`src/rtl/serial_arith_pkg.sv`:
```
// Shared definitions for the bit-serial subtractor: FSM state encoding and
// the default operand width.
package serial_arith_pkg;

    localparam int WIDTH_DEFAULT = 8;

    typedef enum logic [1:0] {
        IDLE  = 2'd0,
        SHIFT = 2'd1,
        DONE  = 2'd2
    } state_t;

endpackage

```
`src/rtl/full_sub.sv`:
```
// One-bit full subtractor cell: d = a - b - bin, bout set when a < b + bin.
module full_sub (
    input  logic a,
    input  logic b,
    input  logic bin,
    output logic d,
    output logic bout
);

    assign d    = a ^ b ^ bin;
    assign bout = (~a & b) | (~(a ^ b) & bin);

endmodule

```
`src/rtl/serial_full_subtractor.sv`:
```
// Bit-serial full subtractor: diff = a - b - bin (mod 2^WIDTH), one bit per
// clock, LSB first, with a valid/ready handshake on both sides.
// Optional self-checks: define SERIAL_FULL_SUBTRACTOR_ASSERT_EN to compile
// immediate assertions on each processed bit and on the final result.
//
//   state | meaning
//   IDLE  | in_ready high, waiting for operands
//   SHIFT | processing one bit per cycle, counter 0..WIDTH-1
//   DONE  | out_valid high, result held until out_ready
module serial_full_subtractor
    import serial_arith_pkg::*;
#(
    parameter int WIDTH = WIDTH_DEFAULT
) (
    input  logic             clk,
    input  logic             rst,
    input  logic             in_valid,
    output logic             in_ready,
    input  logic [WIDTH-1:0] a,
    input  logic [WIDTH-1:0] b,
    input  logic             bin,
    output logic             out_valid,
    input  logic             out_ready,
    output logic [WIDTH-1:0] diff,
    output logic             bout
);

    localparam int CNT_W = $clog2(WIDTH);
    localparam logic [CNT_W-1:0] CNT_LAST = CNT_W'(WIDTH - 1);

    state_t           state_q;
    logic [WIDTH-1:0] a_q;
    logic [WIDTH-1:0] b_q;
    logic             br_q;
    logic [WIDTH-1:0] diff_q;
    logic             bout_q;
    logic [CNT_W-1:0] cnt_q;
    logic             in_ready_q;
    logic             out_valid_q;

    logic             d_bit;
    logic             br_d;
    logic [WIDTH-1:0] diff_d;

    full_sub u_cell (
        .a    (a_q[0]),
        .b    (b_q[0]),
        .bin  (br_q),
        .d    (d_bit),
        .bout (br_d)
    );

    // New difference bit enters at the MSB so the LSB-first stream lands aligned.
    assign diff_d = {d_bit, diff_q[WIDTH-1:1]};

    // Handshake FSM and serial datapath; outputs are registered.
    always_ff @(posedge clk) begin
        if (rst) begin
            state_q     <= IDLE;
            a_q         <= '0;
            b_q         <= '0;
            br_q        <= 1'b0;
            diff_q      <= '0;
            bout_q      <= 1'b0;
            cnt_q       <= '0;
            in_ready_q  <= 1'b1;
            out_valid_q <= 1'b0;
        end else begin
            case (state_q)
                IDLE: begin
                    if (in_valid && in_ready_q) begin
                        a_q        <= a;
                        b_q        <= b;
                        br_q       <= bin;
                        cnt_q      <= '0;
                        in_ready_q <= 1'b0;
                        state_q    <= SHIFT;
                    end
                end
                SHIFT: begin
                    a_q    <= a_q >> 1;
                    b_q    <= b_q >> 1;
                    br_q   <= br_d;
                    diff_q <= diff_d;
                    if (cnt_q == CNT_LAST) begin
                        cnt_q       <= '0;
                        bout_q      <= br_d;
                        out_valid_q <= 1'b1;
                        state_q     <= DONE;
                    end else begin
                        cnt_q <= cnt_q + CNT_W'(1);
                    end
                end
                DONE: begin
                    if (out_ready) begin
                        out_valid_q <= 1'b0;
                        in_ready_q  <= 1'b1;
                        state_q     <= IDLE;
                    end
                end
                default: begin
                    state_q     <= IDLE;
                    in_ready_q  <= 1'b1;
                    out_valid_q <= 1'b0;
                end
            endcase
        end
    end

    assign in_ready  = in_ready_q;
    assign out_valid = out_valid_q;
    assign diff      = diff_q;
    assign bout      = bout_q;

`ifdef SERIAL_FULL_SUBTRACTOR_ASSERT_EN
    logic [WIDTH-1:0] a_lat_q;
    logic [WIDTH-1:0] b_lat_q;
    logic             bin_lat_q;
    logic [WIDTH:0]   ref_res;

    // Keep an untouched copy of the accepted operands for the end-of-run check.
    always_ff @(posedge clk) begin
        if (rst) begin
            a_lat_q   <= '0;
            b_lat_q   <= '0;
            bin_lat_q <= 1'b0;
        end else if (state_q == IDLE && in_valid && in_ready_q) begin
            a_lat_q   <= a;
            b_lat_q   <= b;
            bin_lat_q <= bin;
        end
    end

    assign ref_res = {1'b1, a_lat_q} - {1'b0, b_lat_q} - {{WIDTH{1'b0}}, bin_lat_q};

    // Check every processed bit and the held result against plain arithmetic.
    always @(posedge clk) begin
        if (!rst) begin
            if (state_q == SHIFT) begin
                assert (d_bit == (a_q[0] ^ b_q[0] ^ br_q))
                else $error("serial_full_subtractor: bad d a=%h b=%h bin=%b cnt=%0d",
                            a_lat_q, b_lat_q, bin_lat_q, cnt_q);
                assert (br_d == ((~a_q[0] & b_q[0]) | (~(a_q[0] ^ b_q[0]) & br_q)))
                else $error("serial_full_subtractor: bad borrow a=%h b=%h bin=%b cnt=%0d",
                            a_lat_q, b_lat_q, bin_lat_q, cnt_q);
            end
            if (state_q == DONE) begin
                assert ({~bout_q, diff_q} == ref_res)
                else $error("serial_full_subtractor: bad result a=%h b=%h bin=%b diff=%h bout=%b",
                            a_lat_q, b_lat_q, bin_lat_q, diff_q, bout_q);
            end
        end
    end
`endif

endmodule

```
`config.mk`:
```
export PLATFORM = ihp-sg13g2
export DESIGN_NAME = serial_full_subtractor
export DESIGN_NICKNAME = d
export VERILOG_FILES = /design/src/rtl/serial_arith_pkg.sv /design/src/rtl/full_sub.sv /design/src/rtl/serial_full_subtractor.sv
export SDC_FILE = /design/constraint.sdc
export NUM_CORES = 1
export LEC_CHECK = 0
export BUFFER_PORTS_ARGS = -buffer_cell sg13g2_buf_2
export CORE_ASPECT_RATIO = 1.75
export CORE_MARGIN = 17
export CORE_UTILIZATION = 40
export DETAILED_ROUTE_END_ITERATION = 8
export GPL_TIMING_DRIVEN = 0
export RECOVER_POWER = 25
export SLEW_MARGIN = 0
export SYNTH_ARGS = -nofsm -noshare
export SYNTH_HDL_FRONTEND = slang
export SYNTH_SLANG_ARGS = --single-unit
```
`constraint.sdc`:
```
create_clock -name clk -period 0.9 [get_ports clk]
set_input_delay 0.045 -clock clk [delete_from_list [all_inputs] [get_ports clk]]
set_output_delay 0.045 -clock clk [all_outputs]
set_load 0.02 [all_outputs]
```
Yosys cells after proc, flatten, opt, wreduce, memory -nomap -nowiden
Index checks and enable logic that the tools add are counted.

storage, ports and cells
  register bits = 33
  input bits = 21
  output and inout bits = 11
  logic and storage cells = 52

cells by class
  add/subtract/negate cells = 1
  equal/unequal tests = 6
  muxes and demuxes = 19
  bitwise logic cells = 9
  reductions and logical operators = 8

operators by type and width
  kind                                                                   count
  8-bit one-hot mux with 2 select lines                                  2
  8-bit two-way mux                                                      2
  3-bit AND reduction                                                    3
  2-bit two-way mux                                                      3
  3-bit two-way mux                                                      2
  2-bit inequality test, second input constant                           3
  1-bit one-hot mux with 3 select lines                                  2
  2-bit one-hot mux with 3 select lines                                  1
  3-bit one-hot mux with 2 select lines                                  1
  1-bit two-way mux                                                      5
  1-bit inverter                                                         4
  2-bit AND reduction                                                    2
  3-bit by 1-bit adder with 3-bit output, second input constant          1
  3-bit equality test, second input constant                             1
  1-bit AND                                                              2
  2-bit by 1-bit equality test with 1-bit output, second input constant  1
  2-bit equality test, second input constant                             1
  2-bit zero test                                                        1
  1-bit one-hot mux with 2 select lines                                  1
  2-bit nonzero test                                                     1
  1-bit XOR                                                              2
  1-bit logical AND                                                      1
  1-bit OR                                                               1

Logic depth before layout (Yosys ltp)
Gate-level depths: netlist (run 1).

  depth in word-level cells = 5
  mapped depth = 6
  depth with buffers taken out = 4

By module
A second synthesis (run 1) with hierarchy kept.

unflattened totals
  cell total of the unflattened synthesis = 191
  area, all modules = 3260.4 µm²

by module, submodules not included
  module                  instances  cells each  area an instance (µm²)  seq. area each (µm²)
  serial_full_subtractor  1          186         3207.8                  1616.6
  full_sub                1          5           52.6                    0.0

Least setup slack after synthesis (run 1)
Ideal clock, no wire load.

  kind = register -> register
  from = register in_ready_q (netlist: in_ready)
  to = register a_q[0]
  setup time = 128 ps
  arrival = 801 ps
  required time = 772 ps
  path slack = -29 ps
  stages on the path, launching flop included = 7
  path buffers = 2
  clock period less this slack = 929 ps
  path through = dfrbpq_1 -> a21oi_1 -> or2_2 -> buf_8 -> buf_8 -> nor2_2 -> nor3_2

on the way
  word-level cells in the longest chain between the ends = 3

RTL lines
  item                                    line                          RTL
  from (decl)                             serial_full_subtractor.sv:38  logic in_ready_q;
  from (signal assigned)                  serial_full_subtractor.sv:66  in_ready_q <= 1'b1;
  from (signal assigned)                  serial_full_subtractor.sv:76  in_ready_q <= 1'b0;
  from (signal assigned)                  serial_full_subtractor.sv:97  in_ready_q <= 1'b1;
  1-bit logical AND                       serial_full_subtractor.sv:71  if (in_valid && in_ready_q) begin
  2-bit inequality test (no source line)  --
  2-bit AND reduction (no source line)    --
  to (signal assigned)                    serial_full_subtractor.sv:81  a_q <= a_q >> 1;
  to (decl)                               serial_full_subtractor.sv:32  logic [WIDTH-1:0] a_q;

No other way between the ends.
A chain may end at the register's enable or synchronous reset.

Final worst setup path (run 1)
  from = register state_q[1]
  to = register a_q[6]

on the way
  word-level cells in the longest chain between the ends = 3
  elaborated cells on any way between the ends = 6
  classes of those cells = eq/ne (2); mux (1); reduce/logical (3)

RTL lines
  item                                                                               line                          RTL
  from (decl)                                                                        serial_full_subtractor.sv:31  state_t state_q;
  from (signal assigned)                                                             serial_full_subtractor.sv:59  state_q <= IDLE;
  from (signal assigned)                                                             serial_full_subtractor.sv:77  state_q <= SHIFT;
  from (signal assigned)                                                             serial_full_subtractor.sv:89  state_q <= DONE;
  2-bit by 1-bit equality test with 1-bit output or 2-bit zero test (tied branches)  serial_full_subtractor.sv:69  case (state_q)
  2-bit nonzero test (no source line) or 2-bit inequality test (tied branches)       --
  2-bit AND reduction (no source line)                                               --

Several ways; a longest one is shown, not always the timed one.

==> impl_results.md, run 1 <==
- Synth unique cells: 28
- Wire per inst: approximately 22 um
- Peak VDD IR: roughly 4600 uV
- Top post-synthesis cells by count: 33 x dfrbpq_1, 23 x nor2_1, 18 x nand2_1, 15 x a21oi_1, 13 x nor2_2
- Bufs on Longest Clock Path: 2
- Global-route wire length before repair: 9763 um
- Skew final: ~4.2 ps
- Fin crit period: approximately 960 ps
- FF-to-FF path depth: 8
- Die area: roughly 0.015 mm^2
- Post-synth top area share: 0.5112
- Synth top area cells: dfrbpq_1 51%, mux2_1 6.9%, nor2_1 5.3%
- #FFs+latches synth: 33
- Worst-path clk slew: 40 ps
- Relative slew slack: 0.9059
- Synthesized area per cell: about 18 um^2
- Pin count of the biggest net entering global routing: 9
- Synth warn: 1
- Final wirelength: about 6000 um
- Largest area contributor in the netlist: dfrbpq_1
- Post-detail-place hpwl: around 4400 um
- Drc violations: 0
- CP arrival: around 1100 ps
- CP required: 1000 ps
- Util after Layout: 0.5794
- Hold WC Path Type: input pin to flop
- Max-fanout violation count: 0
- Initial antenna violation count: 0
- Failing checks: negative setup slack
- Die width: roughly 100 um
- Crit path max-delay family: buffers and inverters
- DRT antenna net count: 0
- Synth-to-Final Area Change: 38.61%
- HP Start: a[7]
- Top_reg_cell synth: dfrbpq_1
- GRT Resource Usage Total: 0.06008
- GP Congestion: around 0.48
- Max capacitance violation total: 0
- Highest Clock Rate: 1.044 GHz
- Clock sink total: 33
- DR pass1 iterations: 4
- Final setup fails: 18
- Placed cells: 247
- WHS Path Cells: 3
- Status: finished with violations
- Diode count: 0
- Initial Util: 0.4180
- Port bufs: 31
- Crit path max-delay cell type: dfrbpq_2
- WHS Endpoint: a_q[7]
- Max incr delay on CP: between 200 and 250 ps
- Fin cells: between 200 and 300
- Layout cell share with drive strength beyond 1: 0.3675
- RR Startpoint: state_q[1]
- Root buffer cell: buf_4
- Fin Hold WS: between 20 and 25 ps
- Seq/Total Area, Yosys: 0.5112
- Placed Area: 0.003747 mm^2
- Critical Path Start Type: flop
- Final nets: ~300
- Leakage power: about 0.23 uW
- Core Region: 0.007566 mm^2
- CP most frequent cell: buf_16
- # rows: 30
- IO Pins: 32
- RSZ-0062 raised after global routing: true
- Grt ovf: 0
- DR vias: approximately 1.4k
- Crit. path cell count: 8
- Final period utilization: 1.064
- Final Hold Viols: 0
- Slew @ Worst Pin: between 200 and 250 ps
- Post-Synthesis Cells: 175
- Max FO, Critical Path: 8
- Vias in the first global route: 1474
- Worst-skew pair later-pin latency: 220 ps
- PD cells: 795.2 mW/mm^2
- R2R Setup Slk: -60 ps
- CP Capture Type: flop
- Clock buffer count from CTS: 9
- Count leader, synth: dfrbpq_1
- Crit-path cells: buf_4 > buf_1 > or2_2 > buf_8 > buf_16 > buf_16 > nor2_2 > nor3_2
- Crit Path Category: flop to flop
- Buf+Inv Stages, Crit Path: 5
- FF-to-FF End: a_q[6]
- Pre-CTS WS: -511.0 ps
- Setup ws final: -58.01 ps
- Cell Area, Synth: about 0.0032 mm^2
- Cell area after layout: approximately 0.0044 mm^2
- Final slew viol count: 0
- Crit path from: state_q[1]
- Htree depth: 3
- Tapcell Cnt: 0
- DIE HEIGHT: between 150 and 200 um
- CTS tree: done
- DR iter-0 viols: 80
- Vias/cell: 5.106
layout by cell type (no fill, tap or decap), drive strengths merged:
master	instances
nand4	1
and4	1
a21oi	15
nor2	36
a21o	1
o21ai	4
a22oi	3
xnor2	3
dlygate4sd3	1
nand2	18
a221oi	1
nand2b	3
nor3	18
buf	78
mux2	14
dfrbpq	33
nand3	1
nor2b	2
tiehi	33
or2	3
inv	14
cell type report:
cell class,instances,area (um^2)
fillers,428,3182
flip-flops and latches,33,1622
clock buffers,9,130.6
inverters,7,39.92
plain buffers,9,156.0
tie cells,33,239.5
clock inverters,7,38.10
multi-input cells,124,1408
repair buffers,61,749.3
metrics by stage:
stage | power [uW] | setup TNS (ps)
floorplan | 2464 | 0
global placement | 2562 | -854.8
detailed placement | 2582 | -9277
CTS | 3482 | -1434
global route | 3632 | -1500
finish | 3486 | -580.5
tightest hold or removal path, delay by kind of cell:
| family | cells | cell delay, ps |
|---|---|---|
| AOI/OAI and AO/OA | 1 | 70 |
| and+or+nand+nor | 1 | 40 |
| buffers and inverters | 1 | 60 |
what timing repair did:
item | 4_1_cts | 5_1_grt
gates cloned | 0 | 0
resized for setup | 43 | 12
pin swaps | 12 | 7
setup endpoints to repair | 31 | 32
endpoints found under the hold margin | 1 | 0
hold buffers | 1 | 0
setup buffers | 18 | 3
sequential cells by signal (all words and copies together) (netlist names):
name	cells
br_q	1
cnt_q	3
b_q	8
out_valid	1
bout	1
state_q	2
a_q	8
in_ready	1
diff	8
where the power goes:
group	internal [uW]	total (uW)	switching, uW
registers	2100	2150	45.9
clock network	389	766	376
logic	321	573	252
total	2810	3490	674
how the worst max path moves through the flow:
stage | end | slack, ps
3_5_place_dp | b_q[6] | -510
5_1_grt | a_q[2] | -100
4_1_cts | a_q[2] | -110
2_1_floorplan | a_q[0] | 3
6_report | a_q[6] | -60
3_3_place_gp | a_q[2] | -80
layer usage:
| metal | wire [um] | vias up | track usage |
|---|---|---|---|
| Metal5 | 0 | - | 0 |
| Metal4 | 103 | 0 | 0.002519 |
| Metal3 | 2199 | 22 | 0.07461 |
| Metal2 | 3870 | 629 | 0.1782 |
| Metal1 | - | 794 | - |
logic make-up (layout without fill, tap and decap cells):
family,count (synthesis),count (layout),share of synthesized area
muxes,14,14,0.08147
AOI/OAI and AO/OA,24,24,0.07340
xor gates and xnor gates,3,3,0.01377
other,1,33,0.002295
DFF,33,33,0.5112
and+or+nand+nor,83,83,0.2496
buffers and inverters,17,93,0.06828
(Power assumes the default switching activity.)
==> run 2: changes to the inputs <==
Settings changed: SYNTH_HIERARCHICAL set to 1.
==> run 2 against run 1 <==
- via count rose by 7.4%
- the run still ends with negative setup slack unresolved
- maximum frequency fell by 5.1%
- clock skew barely moved
- synthesized cell count up 9.1%
- largest cell class unchanged
- count of clock-buffer cells in the layout did not move
- largest power group unchanged
==> impl_results.md, run 2 <==
- CTS tree: done
- Slew @ Worst Pin: 241.2 ps (+5.253 ps)
- Post-detail-place hpwl: 4470 um (+2.4%)
- Largest family of logic cells by synthesized area: buffers and inverters
- Final wirelength: 6430 um (+4.2%)
- Final nets: 316 (+5.7%)
- Commonest non-fill, non-tap cells in the layout: 41 x inv_1, 34 x buf_2, 33 x tiehi
- Fin crit period: 1009 ps (+51.27 ps)
- #FFs+latches synth: 33 (unchanged)
- Clock buffer count from CTS: 9 (unchanged)
- Highest Clock Rate: 0.9908 GHz (-5.1%)
- Xor/xnor share of the synthesized area: 0.008904 (-0.004866)
- Synth-to-Final Area Change: 41.90%
- Grt ovf: 0 (unchanged)
- Synth warn: 4 (+3)
- Tapcell Cnt: 0 (unchanged)
- IO Pins: 32 (unchanged)
- Relative slew slack: 0.9038 (-0.002095)
- Pin count of the biggest net entering global routing: 9 (unchanged)
- DR vias: 1552 (+7.4%)
- RR Startpoint: state_q[0]
- Failing checks: negative setup slack
- Max FO, Critical Path: 7 (-1)
- Layout cell share with drive strength beyond 1: 0.3233 (-0.04416)
- Peak VDD IR: 7208 uV (+56%)
- # rows: 31 (+3.3%)
- Final Hold Viols: 0 (unchanged)
- Fin Hold WS: 19.67 ps (-5.319 ps)
- Mux cell area share after synthesis: 0.09126 (+0.009793)
- Die width: 102.3 um (+1.0%)
- GRT Resource Usage Total: 0.05957 (-0.0005187)
- Die area: 0.01569 mm^2 (+2.2%)
- Post-synth top area share: 0.4958 (-0.01537)
- Clock sink total: 33 (unchanged)
- Root buffer cell: buf_4
- WHS Path Cells: 3 (unchanged)
- FF-to-FF path depth: 7 (-1)
- DIE HEIGHT: 153.4 um (+1.2%)
- CP required: 990 ps (about the same)
- Final period utilization: 1.121 (+0.05697)
- Count leader, synth: inv_1
- Cell Area, Synth: 0.003260 mm^2 (+3.1%)
- FF-to-FF End: b_q[5]
- Global-route wire length before repair: 9885 um (+1.2%)
- Status: finished with violations
- Final setup fails: 19 (+1)
- CP Capture Type: flop
- Wire per inst: 21.43 um (-1.7%)
- Setup ws final: -109.3 ps (-51.27 ps)
- DR pass1 iterations: 4 (unchanged)
- Worst-skew pair later-pin latency: 230 ps (about the same)
- DRT antenna net count: 0 (unchanged)
- HP Start: in_valid
- Initial Util: 0.4111 (-0.006867)
- PD cells: 759.0 mW/mm^2 (-4.6%)
- Simple-gate share of the synthesized area: 0.1347 (-0.1149)
- Crit Path Category: flop to flop
- WHS Endpoint: a_q[7]
- Final slew viol count: 0 (unchanged)
- GP Congestion: 0.4744 (-1.9%)
- Pre-CTS WS: -552.8 ps (-41.81 ps)
- Initial antenna violation count: 0 (unchanged)
- Htree depth: 3 (unchanged)
- Synthesized area per cell: 17.07 um^2 (-5.5%)
- CP arrival: 1100 ps (+40 ps)
- Skew final: 4.332 ps (+0.1126 ps)
- Hold WC Path Type: input pin to flop
- Top post-synthesis cells by count: 34 x inv_1, 33 x dfrbpq_1, 21 x nand2_1, 19 x nor2_1, 17 x a221oi_1
- Commonest non-fill, non-tap cell in the layout: inv_1
- Drc violations: 0 (unchanged)
- DR iter-0 viols: 156 (+95%)
- Max capacitance violation total: 0 (unchanged)
- Core Region: 0.007931 mm^2 (+4.8%)
- Max-fanout violation count: 0 (unchanged)
- Power, Total: 3512 uW (+0.74%)
- Vias/cell: 5.173 (+1.3%)
- Synth unique cells: 25 (-11%)
- Port bufs: 31 (unchanged)
- Seq/Total Area, Yosys: 0.4958 (-0.01537)
- Post-Synthesis Cells: 191 (+9.1%)
- Compound-gate portion of the synthesized area: 0.1319 (+0.05847)
- Leakage power: 0.2355 uW (+4.4%)
- Vias in the first global route: 1647 (+12%)
- Worst-path clk slew: 40 ps (about the same)
- Top_reg_cell synth: dfrbpq_1
- R2R Setup Slk: -110 ps (-50 ps)
- Bufs on Longest Clock Path: 2 (unchanged)
- Critical Path Start Type: flop
- Diode count: 0 (unchanged)
- RSZ-0062 raised after global routing: true
- Synth top area cells: dfrbpq_1 50%, a221oi_1 7.6%, mux2_1 6.7%
- Largest area contributor in the netlist: dfrbpq_1
[run 2: cells by family (layout without fill, tap and decap cells)]
family                    count (synthesis)  count (layout)
other                                     1              33
xor gates and xnor gates                  2               2
DFF                                      33              33
AOI/OAI and AO/OA                        37              37
buffers and inverters                    48             125
and+or+nand+nor                          54              54
muxes                                    16              16
[run 2: metrics by stage]
step                instance area, um^2    util  TNS, ps  std cells
finish                             4627  0.5834    -1423        300
global route                       4627  0.5834    -2455        300
CTS                                4291  0.5411    -2475        293
detailed placement                 3863  0.4871   -11210        266
global placement                   3776  0.4761    -1537        254
floorplan                          3495       -   -78.36        223
[run 2: worst max-delay path by stage]
| stage | start | endpoint | slack (ps) | depth (start not counted) |
|---|---|---|---|---|
| floorplan | state_q[1] | br_q | -8 | 6 |
| global placement | state_q[1] | b_q[0] | -130 | 5 |
| detailed placement | state_q[1] | b_q[0] | -550 | 8 |
| CTS | state_q[1] | b_q[0] | -150 | 7 |
| global route | state_q[0] | b_q[5] | -160 | 7 |
| finish | state_q[0] | b_q[5] | -110 | 7 |
[run 2: what timing repair did]
action / 4_1_cts / 5_1_grt
gates resized for setup: 33 / 44
hold endpoints to repair: 2 / 0
hold buffers: 2 / 0
setup buffers: 11 / 9
setup endpoints to repair: 30 / 29
pin swaps: 7 / 14
[run 2: layer usage]
layer	routed length [um]	vias to the layer above	share of wire	track usage
Metal1	-	842	-	-
Metal2	3900	684	0.61	0.1720
Metal3	2326	26	0.36	0.07833
Metal4	202	0	0.031	0.001566
Metal5	0	-	0	0
[run 2: final cells by class]
cell class,count,area [um^2]
Clock buffer,9,130.6
Timing Repair Buffer,63,814.7
Fill cell,458,3304
Clock inverter,7,38.10
Buffer,12,290.3
Sequential cell,33,1622
Tie cell,33,239.5
Inverter,34,185.1
Multi-Input combinational cell,109,1306
[run 2: critical path, cell delays in order, from the launching register on]
cell and delay, ps:
dfrbpq_2 210, buf_16 80, nand2b_2 30, buf_8 80, buf_4 90, buf_16 70
mux2_1 160, a221oi_1 140
[run 2: where the power goes]
group	switching [uW]	internal, uW	total [uW]
logic	252	357	609
clock network	376	389	766
registers	41.1	2100	2140
total	670	2840	3510
==> run 3: changes to the inputs <==
Settings changed: BUFFER_PORTS_ARGS -buffer_cell sg13g2_buf_2 to -buffer_cell sg13g2_buf_4, GPL_TIMING_DRIVEN 0 to unset, SYNTH_HIERARCHICAL 1 to unset.
==> run 3 against run 2 <==
- the run now ends clean
- maximum frequency rose by 20%
- count of clock-buffer cells in the layout did not move
- utilization fell by 4.1 points
- via count fell by 14%
- register-to-register slack improved by 170 ps
- clock power fell by 2%
- global-route usage fell by 0.68 points
- largest cell class unchanged
- worst setup slack improved by 170 ps
- final cell count fell by 9.7%
- critical endpoint is now cnt_q[2]
- sequential share of layout area rose by 4.4 points
==> impl_results.md, run 3 (synthesized netlist as in run 1, its figures left out) <==
- Pin count of the biggest net entering global routing: 9 (unchanged)
- # rows: 30 (-3.2%)
- Drc violations: 0 (unchanged)
- Die width: 101.2 um (-1.0%)
- Layout cell share with drive strength beyond 1: 0.2768 (-0.04658)
- Placed cells: 246 (-7.5%)
- Area of the multi-input gates: 0.001343 mm^2 (+2.8%)
- Final setup TNS: 0 ps (+1423 ps)
- Skew final: 4.172 ps (-0.1598 ps)
- Initial Util: 0.4180 (+0.006867)
- Wire per inst: 19.42 um (-9.4%)
- WHS Endpoint: state_q[1]
- Critical Path Start Type: flop
- Port bufs: 31 (unchanged)
- Fin crit period: 843.3 ps (-166.0 ps)
- Die area: 0.01535 mm^2 (-2.2%)
- GP Congestion: 0.4876 (+2.8%)
- Grt ovf: 0 (unchanged)
- RSZ-0062 raised after global routing: true
- Hold WC Path Type: input pin to flop
- Root buffer cell: buf_4
- Register area: 0.001620 mm^2 (-0.11%)
- Final Hold Viols: 0 (unchanged)
- Fill cells: 451 (-1.5%)
- Final setup fails: 0 (-19)
- IO Pins: 32 (unchanged)
- Core Region: 0.007566 mm^2 (-4.6%)
- Htree depth: 3 (unchanged)
- DR iter-0 viols: 39 (-75%)
- Final period utilization: 0.9370 (-0.1844)
- Diode count: 0 (unchanged)
- Relative slew slack: 0.9145 (+0.01065)
- Setup ws final: 56.72 ps (+166.0 ps)
- Global-route wire length before repair: 8517 um (-14%)
- Worst-path clk slew: 40 ps (about the same)
- CP required: 990 ps (about the same)
- FF-to-FF path depth: 5 (-2)
- Pre-CTS WS: -20.98 ps (+531.8 ps)
- Synth-to-Final Area Change: 29.83%
- CP arrival: 930 ps (-170 ps)
- Leakage power: 0.2342 uW (-0.55%)
- CP Capture Type: flop
- HP Start: out_ready
- Post-detail-place hpwl: 3996 um (-11%)
- Status: complete, no violations
- Bufs on Longest Clock Path: 2 (unchanged)
- Fin Hold WS: 69.72 ps (+50.05 ps)
- Commonest non-fill, non-tap cells in the layout: 33 x tiehi, 33 x buf_4, 31 x dfrbpq_1
- Highest Clock Rate: 1.186 GHz (+20%)
- Final slew viol count: 0 (unchanged)
- Clock buffer count from CTS: 9 (unchanged)
- Tapcell Cnt: 0 (unchanged)
- Peak VDD IR: 9433 uV (+31%)
- DR pass1 iterations: 4 (unchanged)
- DRT antenna net count: 0 (unchanged)
- PD cells: 816.2 mW/mm^2 (+7.5%)
- WHS Path Cells: 4 (+1)
- DIE HEIGHT: 151.6 um (-1.2%)
- Vias in the first global route: 1366 (-17%)
- Crit Path Category: flop to flop
- Vias/cell: 4.941 (-4.5%)
- FF-to-FF End: cnt_q[2]
- Max FO, Critical Path: 8 (+1)
- Clock sink total: 33 (unchanged)
- RR Startpoint: state_q[1]
- CTS tree: done
- Fin cells: 271 (-9.7%)
- Max capacitance violation total: 0 (unchanged)
- Util after Layout: 0.5427 (-0.04070)
- Final wirelength: 5264 um (-18%)
- R2R Setup Slk: 60 ps (+170 ps)
- Final nets: 287 (-9.2%)
- GRT Resource Usage Total: 0.05272 (-0.006850)
- Initial antenna violation count: 0 (unchanged)
- Max-fanout violation count: 0 (unchanged)
- DR vias: 1339 (-14%)
- Slew @ Worst Pin: 214.5 ps (-26.71 ps)
- Worst-skew pair later-pin latency: 230 ps (about the same)
run 3: cell count changes in the layout (fill, tap and decap cells not counted), sizes merged, moves of 3 or more:
cell,change
nand2,-3
buf,-18
inv,-27
a221oi,-16
nor3,+18
nor2,+16
run 3: cell type report:
type | instances | share of cell area
flip-flops and latches | 33 | 0.3946
multi-input cells | 124 | 0.3270
repair buffers | 58 | 0.1697
tie cells | 33 | 0.05833
clock buffers | 9 | 0.03182
clock inverters | 7 | 0.009280
inverters | 7 | 0.009280
run 3: critical path, stage by stage, from the launching register on:
cell and delay, ps:
dfrbpq_1 190, buf_8 90, nand2b_1 110, nor3_2 130
or2_1 130, a221oi_1 60
run 3: power by group:
group          total [uW]  internal (uW)  switching [uW]
Combinational         456            241             214
Clock                 753            389             364
Sequential           2140           2100            41.3
Total                3350           2730             619
run 3: through the flow:
stage	total power, uW	cell area, um^2
finish	3351	4106
global route	3505	4106
CTS	3362	4091
detailed placement	2592	3883
global placement	2589	3883
floorplan	2464	3400
run 3: per-layer routing:
layer	part of all wire	wire length [um]	track usage	up-vias
Metal5	0	0	0	-
Metal1	-	-	-	767
Metal2	0.62	3249	0.1549	558
Metal4	0.0074	39	0	0
Metal3	0.38	1975	0.06815	14
run 3: worst max-delay path by stage:
| stage | start | slack (ps) | cells past startpoint | endpoint |
|---|---|---|---|---|
| final | state_q[1] | 60 | 5 | cnt_q[2] |
| after global routing | in_ready | -40 | 4 | cnt_q[2] |
| after CTS | state_q[0] | 30 | 5 | bout |
| after detailed placement | in_ready | -20 | 5 | cnt_q[2] |
| after global placement | in_ready | -20 | 5 | cnt_q[2] |
| after floorplan | in_ready | 3 | 6 | a_q[0] |
run 3: timing repair:
action                                 in CTS  in global routing
resized for setup                           1                  7
pin swaps                                   0                  4
endpoints found under the hold margin       2                  1
cloned                                      0                  0
setup buffers                               0                  6
hold buffers                                2                  1
setup endpoints to repair                   3                 16
